### config.mk
export PLATFORM = ihp-sg13g2
export DESIGN_NAME = fetch_unit
export DESIGN_NICKNAME = d
export VERILOG_FILES = /design/src/rtl/fetch_unit.sv
export SDC_FILE = /design/constraint.sdc
export NUM_CORES = 1
export LEC_CHECK = 0
export BUFFER_PORTS_ARGS = -buffer_cell sg13g2_buf_1
export CAP_MARGIN = 15
export CORE_MARGIN = 17
export CORE_UTILIZATION = 45
export CTS_BUF_LIST = sg13g2_buf_16
export DETAILED_ROUTE_END_ITERATION = 7
export HOLD_SLACK_MARGIN = 0.02
export PLACE_DENSITY = 0.73
export REMOVE_ABC_BUFFERS = 1
export SLEW_MARGIN = 5
export SYNTH_ARGS = -nofsm -noshare
export SYNTH_HDL_FRONTEND = slang
export SYNTH_SLANG_ARGS = --single-unit
### constraint.sdc
create_clock -name clk -period 2.5 [get_ports clk]
set_input_delay 0.75 -clock clk [delete_from_list [all_inputs] [get_ports clk]]
set_output_delay 0.75 -clock clk [all_outputs]
set_load 0.1 [all_outputs]
### src/rtl/fetch_unit.sv
// Multi-cycle instruction fetch/sequencer: IDLE -> FETCH -> LOAD -> EXEC, with
// conditional relative branches, single-step support and a reset-only HALTED state.
module fetch_unit #(
    parameter int PC_W = 8
) (
    input  logic            clk,
    input  logic            rst_n,
    input  logic            run,
    input  logic            step,
    output logic [PC_W-1:0] imem_addr,
    input  logic [15:0]     imem_data,
    output logic [15:0]     inst,
    output logic            inst_valid,
    input  logic            halt,
    input  logic            zero,
    input  logic            neg,
    output logic [PC_W-1:0] pc,
    output logic            halted
);

    typedef enum logic [2:0] {
        S_IDLE,
        S_FETCH,
        S_LOAD,
        S_EXEC,
        S_HALTED
    } state_t;

    state_t          state;
    logic            taken;
    logic [PC_W-1:0] pc_seq;
    logic [PC_W-1:0] pc_target;
    logic [PC_W-1:0] imm_ext;

    // The ROM is addressed straight from PC so the read lines up with FETCH.
    assign imem_addr = pc;

    assign imm_ext   = {{(PC_W-6){inst[5]}}, inst[5:0]};
    assign pc_seq    = pc + PC_W'(1);
    assign pc_target = pc_seq + imm_ext;

    always_comb begin
        taken = 1'b0;
        case (inst[15:12])
            4'b1000: taken = zero;
            4'b1001: taken = !zero;
            4'b1010: taken = !neg;
            4'b1011: taken = neg;
            default: taken = 1'b0;
        endcase
    end

    // inst_valid and halted are registered alongside the state so they track it exactly.
    always_ff @(posedge clk or negedge rst_n) begin
        if (!rst_n) begin
            state      <= S_IDLE;
            pc         <= '0;
            inst       <= 16'h0000;
            inst_valid <= 1'b0;
            halted     <= 1'b0;
        end else begin
            case (state)
                S_IDLE: begin
                    if (run || step) begin
                        state <= S_FETCH;
                    end
                end
                S_FETCH: begin
                    state <= S_LOAD;
                end
                S_LOAD: begin
                    inst       <= imem_data;
                    inst_valid <= 1'b1;
                    state      <= S_EXEC;
                end
                S_EXEC: begin
                    inst_valid <= 1'b0;
                    if (halt) begin
                        halted <= 1'b1;
                        state  <= S_HALTED;
                    end else begin
                        pc    <= taken ? pc_target : pc_seq;
                        state <= run ? S_FETCH : S_IDLE;
                    end
                end
                S_HALTED: begin
                    state <= S_HALTED;
                end
                default: begin
                    state <= S_IDLE;
                end
            endcase
        end
    end

endmodule
==> results of run 1 <==
report_power, final:
group / switching [mW] / internal, mW
clock network: 0.178 / 0.525
logic: 0.0467 / 0.0150
registers: 0.00336 / 0.618
per-layer routing:
metal / track usage (%) / vias to the layer above / wire length [um]
Metal4: 0 / 0 / 70
Metal1: - / 758 / -
Metal5: 0 / - / 0
Metal3: 11.08 / 28 / 2830
Metal2: 16.36 / 609 / 2802
final cells by class:
| type | count | area, um2 | area share, % |
|---|---|---|---|
| flip-flops and latches | 29 | 1421 | 38.33 |
| repair buffers | 66 | 479.0 | 12.92 |
| clock buffers | 9 | 408.2 | 11.01 |
| clock inverters | 3 | 16.33 | 0.4405 |
| inverters | 6 | 32.66 | 0.8811 |
| multi-input cells | 127 | 1350 | 36.42 |
flip-flops by register name (all words and copies together), names as in the netlist:
name	count
halted	1
imem_addr	8
inst	16
inst_valid	1
state	3
metrics by stage:
| stage | util (%) | hold slack [ps] |
|---|---|---|
| floorplan | - | 258.2 |
| global placement | 54.49 | 274.6 |
| detailed placement | 54.49 | 279.1 |
| CTS | 61.54 | 284.6 |
| global route | 61.54 | 306.9 |
| finish | 61.54 | 283.3 |
synthesized netlist by cell type, drive strengths merged (3+ instances only):
| library cell | n | area [um2] |
|---|---|---|
| a21o | 5 | 63.50 |
| a21oi | 13 | 117.9 |
| and2 | 3 | 27.22 |
| buf | 12 | 94.35 |
| dfrbpq | 29 | 1421 |
| inv | 6 | 32.66 |
| mux2 | 15 | 272.2 |
| nand2 | 13 | 94.35 |
| nand2b | 6 | 54.43 |
| nand3 | 7 | 63.50 |
| nor2 | 16 | 116.1 |
| nor2b | 4 | 36.29 |
| nor3 | 3 | 27.22 |
| o21ai | 17 | 154.2 |
| xnor2 | 4 | 58.06 |
| xor2 | 5 | 72.58 |
final timing paths:
| kind | startpoint | to | slack (ps) | cells past startpoint |
|---|---|---|---|---|
| setup / recovery | inst[0]$_DFFE_PN0P_ | imem_addr[5]$_DFFE_PN0P_ | 600 | 7 |
| hold / removal | halted$_DFFE_PN0P_ | halted$_DFFE_PN0P_ | 280 | 1 |
| setup reg to reg | inst[0]$_DFFE_PN0P_ | imem_addr[5]$_DFFE_PN0P_ | 600 | 7 |
| hold reg to reg | halted$_DFFE_PN0P_ | halted$_DFFE_PN0P_ | 280 | 1 |
| max in group asynchronous | rst_n | inst[1]$_DFFE_PN0P_ | 1220 | 3 |
| min in group asynchronous | rst_n | inst[5]$_DFFE_PN0P_ | 780 | 1 |
cell families after synthesis:
group / Yosys count / share of synthesized area, %
AO/OA/AOI/OAI: 39 / 13.34
XOR/XNOR: 9 / 4.509
buffers and inverters: 18 / 4.383
flip-flops: 29 / 49.03
multiplexers: 15 / 9.393
AND/OR/NAND/NOR: 64 / 19.35
==> results.md, run 1 <==
* Post-Place Cells at 228
* CTS sink cnt at 29
* Mapped Area at 0.002898 mm2
* # diodes at 0
* CTS tree: built
* Vias in the first global route at 1501
* Avg Inst Size Synth at 16.65 um2
* Initial Util at 48.10%
* Reg clk slew, reported paths at 20 ps
* First-pass GRT wire length at 9.410 mm
* Core Box Area at 0.006024 mm2
* Ys flop type: dfrbpq_1
* CP peak stage delay at 390 ps
* Root Driver: buf_16
* Post-CTS Setup Inserts at 0
* Number of antenna violations at the first check in global routing at 0
* Fmax at 0.5271 GHz
* Slowest cell on the critical path: a221oi_1
* Die Span Y at 114.2 um
* CTS buffer count at 9
* DR iter-0 viols at 60
* Nature of the critical path startpoint: register
* Share of cells above drive strength 1 at 4.167%
* Register area share after synthesis at 49.03%
* Total wire length at 5.703 mm
* Post-Syn Instances at 174
* GRT overflow at 0
* CP Class: register to register
* Largest net degree at the start of global routing at 9
* Drc violations at 0
* Post-route insts no fill at 240
* # fillers at 330
* RSZ-0062 raised after global routing: no
* Final worst slack at 602.9 ps
* Slew Limit Fails at 0
* Crit path time final at 1897 ps
* Dpl cell area at 0.003282 mm2
* Vias at 1395
* Antenna Nets Post-Route at 0
* CTS Hold Buffers Added at 0
* IO buf count at 56
* Max Buffers Root-to-Sink at 2
* Worst slew margin at 82.99%
* Final setup TNS at 0 ps
* Area growth syn-to-layout at 27.93%
* Crit-path max FO at 8
* Max Cap Viol at 0
* Final clock skew at 1.631 ps
* Resized cells post-CTS at 0
* Die ar. at 0.01305 mm2
* Final nets at 262
* CTS H-tree depth at 3
* Die Span X at 114.2 um
* Peak supply drop at 0.003005 V
* First drt pass iteration count at 4
* Yosys Warn Count at 1
* Setup violators final at 0
* Boundary pin count at 57
* GRT Total Usage at 6.710%
* Crit-path cells: o21ai_1 -> a221oi_1 -> nand3_1 -> a221oi_1 -> mux2_1 -> o21ai_1 -> xnor2_1
* Crit path max-delay family: compound AO/OA/AOI/OAI gates
* DR vias/cell at 5.813
* LEAKAGE at 165.0 nW
* HPWL after DPL at 4.408 mm
* Netlist cell types at 27
* Final period util at 75.89%
* DP Worst Slack at 599.2 ps
* Post-layout instance area at 0.003707 mm2
* Crit path buffers/inverters at 0
* Yosys reg bits at 29
* Least-Margin Pin Slew at 426.6 ps
* Required @ worst endpoint at 2530 ps
* Most common cell after layout, fill and taps aside: buf_1
* Status: finished, final reports clean
* Power Dens Cells at 373.8 mW/mm2
* Worst Path Arrival at 1930 ps
* Max-fanout violation count at 0
* Later-pin clock latency in the skew report at 160 ps
* Final Hold Vio Count at 0
* Design Power at 1.386 mW
* RePlAce Congestion at 0.5448
* Worst Setup End Kind: register
* Min-Delay Path Class: register to register
* # Taps at 0
* Row Count at 20
* Most frequent cells in the layout: 66 x buf_1, 29 x dfrbpq_1, 17 x o21ai_1
* DR WL/cell at 23.76 um
Power figures use the tool's default switching activity.
==> run 2, diff against run 1 <==
- clock period: 2.5 -> 1.9 ns (I/O delays scaled with it)
==> results.md, run 2 (synthesized netlist as in run 1, its figures left out) <==
* Max Cap Viol at 0 (unchanged)
* DR iter-0 viols at 56 (was 60)
* Power Dens Cells at 486.9 mW/mm2 (was 373.8 mW/mm2)
* Most common cell after layout, fill and taps aside: buf_1 (unchanged)
* Number of antenna violations at the first check in global routing at 0 (unchanged)
* Final nets at 264 (was 262)
* Final Hold Vio Count at 0 (unchanged)
* Final clock skew at 1.570 ps (was 1.631 ps)
* Crit Reg-Reg Endpoint: imem_addr[5]$_DFFE_PN0P_ (unchanged)
* Largest Register: inst (unchanged)
* Slowest cell on the critical path: a221oi_1 (unchanged)
* Resized cells post-CTS at 0 (unchanged)
* Reg clk slew, reported paths at 20 ps (about the same)
* Core Box Area at 0.006024 mm2 (unchanged)
* Antenna Nets Post-Route at 0 (unchanged)
* Root Driver: buf_16 (unchanged)
* Most frequent cells in the layout: 67 x buf_1, 29 x dfrbpq_1, 17 x o21ai_1 (was 66 x buf_1, 29 x dfrbpq_1, 17 x o21ai_1)
* CTS buffer count at 9 (unchanged)
* Final setup TNS at 0 ps (unchanged)
* Final period util at 86.88% (was 75.89%)
* CP peak stage delay at 290 ps (was 390 ps)
* R2r startpoint: imem_addr[0]$_DFFE_PN0P_ (was inst[0]$_DFFE_PN0P_)
* DR vias/cell at 5.529 (was 5.813)
* Hold EP: halted$_DFFE_PN0P_ (unchanged)
* Crit path max-delay family: compound AO/OA/AOI/OAI gates (unchanged)
* Status: finished, final reports clean (unchanged)
* Worst slew margin at 83.04% (was 82.99%)
* Vias in the first global route at 1497 (was 1501)
* CP Launch Point: imem_addr[0]$_DFFE_PN0P_ (was inst[0]$_DFFE_PN0P_)
* Min-Delay Path Class: register to register (unchanged)
* Crit-path cells: buf_1 -> or3_2 -> a21o_1 -> nand3_1 -> a221oi_1 -> mux2_1 -> o21ai_1 -> xnor2_1 (was o21ai_1 -> a221oi_1 -> nand3_1 -> a221oi_1 -> mux2_1 -> o21ai_1 -> xnor2_1)
* Required @ worst endpoint at 1930 ps (was 2530 ps)
* Die Span Y at 114.2 um (unchanged)
* Share of cells above drive strength 1 at 4.545% (was 4.167%)
* Design Power at 1.813 mW (was 1.386 mW)
* Die Span X at 114.2 um (unchanged)
* Later-pin clock latency in the skew report at 160 ps (about the same)
* Peak supply drop at 0.002983 V (was 0.003005 V)
* First-pass GRT wire length at 8.899 mm (was 9.410 mm)
* IO buf count at 56 (unchanged)
* LEAKAGE at 162.9 nW (was 165.0 nW)
* RSZ-0062 raised after global routing: no (unchanged)
* Max Buffers Root-to-Sink at 2 (unchanged)
* Crit path buffers/inverters at 1 (was 0)
* CTS sink cnt at 29 (unchanged)
* Boundary pin count at 57 (unchanged)
* Drc violations at 0 (unchanged)
* Vias at 1338 (was 1395)
* Crit path time final at 1651 ps (was 1897 ps)
* RePlAce Congestion at 0.5625 (was 0.5448)
* DR WL/cell at 21.97 um (was 23.76 um)
* CTS tree: built (unchanged)
* Largest net degree at the start of global routing at 9 (unchanged)
* Worst Path Arrival at 1680 ps (was 1930 ps)
* GRT Total Usage at 6.179% (was 6.710%)
* Hold depth at 1 (unchanged)
* GRT overflow at 0 (unchanged)
* Reg2Reg Depth at 8 (was 7)
* Hold path startpoint: halted$_DFFE_PN0P_ (unchanged)
* Worst Setup End Kind: register (unchanged)
* Max-fanout violation count at 0 (unchanged)
* Post-CTS Setup Inserts at 0 (unchanged)
* Fmax at 0.6058 GHz (was 0.5271 GHz)
* Reg-to-reg slack, setup at 250 ps (was 600 ps)
* HPWL after DPL at 4.313 mm (was 4.408 mm)
* First drt pass iteration count at 4 (unchanged)
* Total wire length at 5.316 mm (was 5.703 mm)
* Worst Hold Slack at 276.8 ps (was 283.3 ps)
* Nature of the critical path startpoint: register (unchanged)
* # diodes at 0 (unchanged)
* # Taps at 0 (unchanged)
* CP Class: register to register (unchanged)
* Crit-path max FO at 6 (was 8)
* Die ar. at 0.01305 mm2 (unchanged)
* Area growth syn-to-layout at 28.49% (was 27.93%)
* CTS Hold Buffers Added at 0 (unchanged)
* Row Count at 20 (unchanged)
* Least-Margin Pin Slew at 425.3 ps (was 426.6 ps)
* Max reg flops at 16 (unchanged)
* Initial Util at 48.10% (unchanged)
* Setup violators final at 0 (unchanged)
* CTS H-tree depth at 3 (unchanged)
* Slew Limit Fails at 0 (unchanged)
[run 2: changes by cell type in the layout (fill, tap and decap cells not counted)]
cell	change
buf_1	+1
buf_2	+1
[run 2: how the worst max path moves through the flow]
stage / end / slack, ps / depth (start not counted)
after detailed placement: imem_addr[7]$_DFFE_PN0P_ / 210 / 9
final: imem_addr[5]$_DFFE_PN0P_ / 250 / 8
after global routing: imem_addr[5]$_DFFE_PN0P_ / 120 / 7
after global placement: imem_addr[7]$_DFFE_PN0P_ / 260 / 9
after CTS: imem_addr[5]$_DFFE_PN0P_ / 250 / 8
after floorplan: imem_addr[5]$_DFFE_PN0P_ / -410 / 7
[run 2: worst register-to-register path, delay by kind of cell, from the launching register on]
kind,cells,stage delay [ps]
XOR/XNOR,1,110
buffers and inverters,1,160
flip-flops,1,210
multiplexers,1,220
AND/OR/NAND/NOR,2,270
AO/OA/AOI/OAI,3,570
[run 2: layout make-up]
class                      instances  area, um2
fill                             336       2301
sequential                        29       1421
multi-input combinational        127       1350
timing repair buffer              68      495.3
clock buffer                       9      408.2
inverter                           6      32.66
clock inverter                     3      16.33
[run 2: metrics by stage]
step | area [um2] | utilization, % | worst slack (ps) | std cells
2_1_floorplan | 2803 | - | -411.4 | 162
3_3_place_gp | 3299 | 54.76 | 256.0 | 230
3_5_place_dp | 3299 | 54.76 | 210.7 | 230
4_1_cts | 3723 | 61.81 | 246.7 | 242
5_1_grt | 3723 | 61.81 | 117.1 | 242
6_report | 3723 | 61.81 | 249.2 | 242
[run 2: layer usage]
layer   global-route usage, %  up-vias  wire length [um]
Metal1                      -      759                 -
Metal2                  14.40      573              2656
Metal3                  10.71        6              2649
Metal4                      0        0                10
Metal5                      0        -                 0
[run 2: where the power goes]
part / internal, mW / switching (mW)
clock network: 0.690 / 0.225
registers: 0.813 / 0.00457
logic: 0.0199 / 0.0605
==> run 3, diff against run 2 <==
- CORE_UTILIZATION: 45 -> 52
- PLACE_DENSITY: 0.73 -> 0.82
==> results.md, run 3 (synthesized netlist as in run 1, its figures left out) <==
* Required @ worst endpoint at 1930 ps (about the same)
* Area growth syn-to-layout at 28.93% (was 28.49%)
* Total wire length at 5.879 mm (was 5.316 mm)
* Crit-path max FO at 8 (was 6)
* Final clock skew at 2.240 ps (was 1.570 ps)
* Number of antenna violations at the first check in global routing at 0 (unchanged)
* First drt pass iteration count at 4 (unchanged)
* CTS sink cnt at 29 (unchanged)
* DR iter-0 viols at 93 (was 56)
* Root Driver: buf_16 (unchanged)
* RePlAce Congestion at 0.5144 (was 0.5625)
* DR WL/cell at 24.09 um (was 21.97 um)
* # Taps at 0 (unchanged)
* CP peak stage delay at 290 ps (about the same)
* Most frequent cells in the layout: 70 x buf_1, 29 x dfrbpq_1, 17 x o21ai_1 (was 67 x buf_1, 29 x dfrbpq_1, 17 x o21ai_1)
* Largest Register: inst (unchanged)
* GRT Total Usage at 7.251% (was 6.179%)
* LEAKAGE at 119.2 nW (was 162.9 nW)
* Post-Place Cells at 232 (was 230)
* Initial Util at 54.58% (was 48.10%)
* Hold path startpoint: halted$_DFFE_PN0P_ (unchanged)
* Reg-to-reg slack, setup at 180 ps (was 250 ps)
* Reg clk slew, reported paths at 20 ps (about the same)
* IO buf count at 56 (unchanged)
* Row Count at 19 (was 20)
* Max reg flops at 16 (unchanged)
* Post-route insts no fill at 244 (was 242)
* Post-layout instance area at 0.003736 mm2 (was 0.003723 mm2)
* Area of the multi-input gates at 0.001350 mm2 (unchanged)
* CP Launch Point: inst[0]$_DFFE_PN0P_ (was imem_addr[0]$_DFFE_PN0P_)
* Peak supply drop at 0.003813 V (was 0.002983 V)
* CP Depth at 7 (was 8)
* Metal3 WL at 2.517 mm (was 2.649 mm)
* Crit Reg-Reg Endpoint: imem_addr[5]$_DFFE_PN0P_ (unchanged)
* Die Span Y at 108.6 um (was 114.2 um)
* # fillers at 267 (was 336)
* Status: finished, final reports clean (unchanged)
* Max-fanout violation count at 0 (unchanged)
* Largest net degree at the start of global routing at 9 (unchanged)
* CTS H-tree depth at 3 (unchanged)
* First-pass GRT wire length at 9.288 mm (was 8.899 mm)
* Power Dens Cells at 486.8 mW/mm2 (was 486.9 mW/mm2)
* HPWL after DPL at 4.366 mm (was 4.313 mm)
* Max Cap Viol at 0 (unchanged)
* Antenna Nets Post-Route at 0 (unchanged)
* Final period util at 90.52% (was 86.88%)
* Dpl cell area at 0.003311 mm2 (was 0.003299 mm2)
* Routed length on Metal2 at 3.108 mm (was 2.656 mm)
* Least-Margin Pin Slew at 436.8 ps (was 425.3 ps)
* R2r startpoint: inst[0]$_DFFE_PN0P_ (was imem_addr[0]$_DFFE_PN0P_)
* Later-pin clock latency in the skew report at 160 ps (about the same)
* Resized cells post-CTS at 0 (unchanged)
* CTS Hold Buffers Added at 0 (unchanged)
* Share of cells above drive strength 1 at 4.098% (was 4.545%)
* Die ar. at 0.01180 mm2 (was 0.01305 mm2)
* Vias in the first global route at 1469 (was 1497)
* CTS tree: built (unchanged)
* Nature of the critical path startpoint: register (unchanged)
* Finished Core Util at 70.37% (was 61.81%)
* Final Hold Vio Count at 0 (unchanged)
* # diodes at 0 (unchanged)
* Boundary pin count at 57 (unchanged)
* Min-Delay Path Class: register to register (unchanged)
* Most common cell after layout, fill and taps aside: buf_1 (unchanged)
* Worst slew margin at 82.58% (was 83.04%)
* Critical Path End: imem_addr[5]$_DFFE_PN0P_ (unchanged)
* Slowest cell on the critical path: a221oi_1 (unchanged)
* Max Buffers Root-to-Sink at 2 (unchanged)
* CTS buffer count at 9 (unchanged)
* GRT overflow at 0 (unchanged)
* Reg2Reg Depth at 7 (was 8)
* Crit-path cells: o21ai_1 -> a221oi_1 -> nand3_1 -> a221oi_1 -> mux2_1 -> o21ai_1 -> xnor2_1 (was buf_1 -> or3_2 -> a21o_1 -> nand3_1 -> a221oi_1 -> mux2_1 -> o21ai_1 -> xnor2_1)
* Metal4 WL post-DR at 247 um (was 10 um)
* Slew Limit Fails at 0 (unchanged)
* Crit path time final at 1720 ps (was 1651 ps)
* Crit path buffers/inverters at 0 (was 1)
* DR vias/cell at 5.934 (was 5.529)
* Die Span X at 108.6 um (was 114.2 um)
* Crit path max-delay family: compound AO/OA/AOI/OAI gates (unchanged)
* Vias at 1448 (was 1338)
* Worst Path Arrival at 1750 ps (was 1680 ps)
* CP Class: register to register (unchanged)
* Worst Setup End Kind: register (unchanged)
* Drc violations at 0 (unchanged)
* Final nets at 266 (was 264)
* Max layer used: Metal5 (was Metal4)
* RSZ-0062 raised after global routing: no (unchanged)
* Fmax at 0.5814 GHz (was 0.6058 GHz)
* Sequential standard cell area at 0.001421 mm2 (unchanged)
* Core Box Area at 0.005309 mm2 (was 0.006024 mm2)
* Setup violators final at 0 (unchanged)
* Post-CTS Setup Inserts at 0 (unchanged)
run 3: cell count changes in the layout (fill, tap and decap cells not counted):
cell	change
buf_1	+3
buf_2	-1
run 3: worst min path at each step:
stage | to | cells after the start
after global placement | halted$_DFFE_PN0P_ | 1
final | halted$_DFFE_PN0P_ | 1
after global routing | halted$_DFFE_PN0P_ | 1
after floorplan | state[0]$_DFFE_PN0P_ | 1
after detailed placement | halted$_DFFE_PN0P_ | 1
after CTS | halted$_DFFE_PN0P_ | 1
run 3: report_power, final:
group / switching [mW] / total, mW / internal [mW]
logic: 0.0616 / 0.0819 / 0.0202
registers: 0.00474 / 0.818 / 0.813
clock network: 0.228 / 0.919 / 0.690
run 3: routing by layer:
metal | vias up | global-route usage [%]
Metal1 | 759 | -
Metal2 | 651 | 18.92
Metal3 | 36 | 10.74
Metal4 | 2 | 0.5255
Metal5 | - | 0
run 3: area by class of cell:
cell class / count / share of cell area [%]
Multi-Input combinational cell: 127 / 36.13
Timing Repair Buffer: 70 / 13.60
Sequential cell: 29 / 38.03
Clock inverter: 3 / 0.4371
Clock buffer: 9 / 10.93
Inverter: 6 / 0.8742
run 3: through the flow:
| step | total power, mW | hold slack [ps] | setup TNS (ps) | setup WS, ps |
|---|---|---|---|---|
| floorplan | 0.8755 | 258.2 | -1048 | -411.4 |
| global placement | 0.9038 | 279.6 | 0 | 245.2 |
| detailed placement | 0.9048 | 282.7 | 0 | 204.2 |
| CTS | 1.829 | 285.5 | 0 | 202.6 |
| global route | 1.861 | 302.5 | 0 | 3.694 |
| finish | 1.818 | 286.7 | 0 | 180.1 |
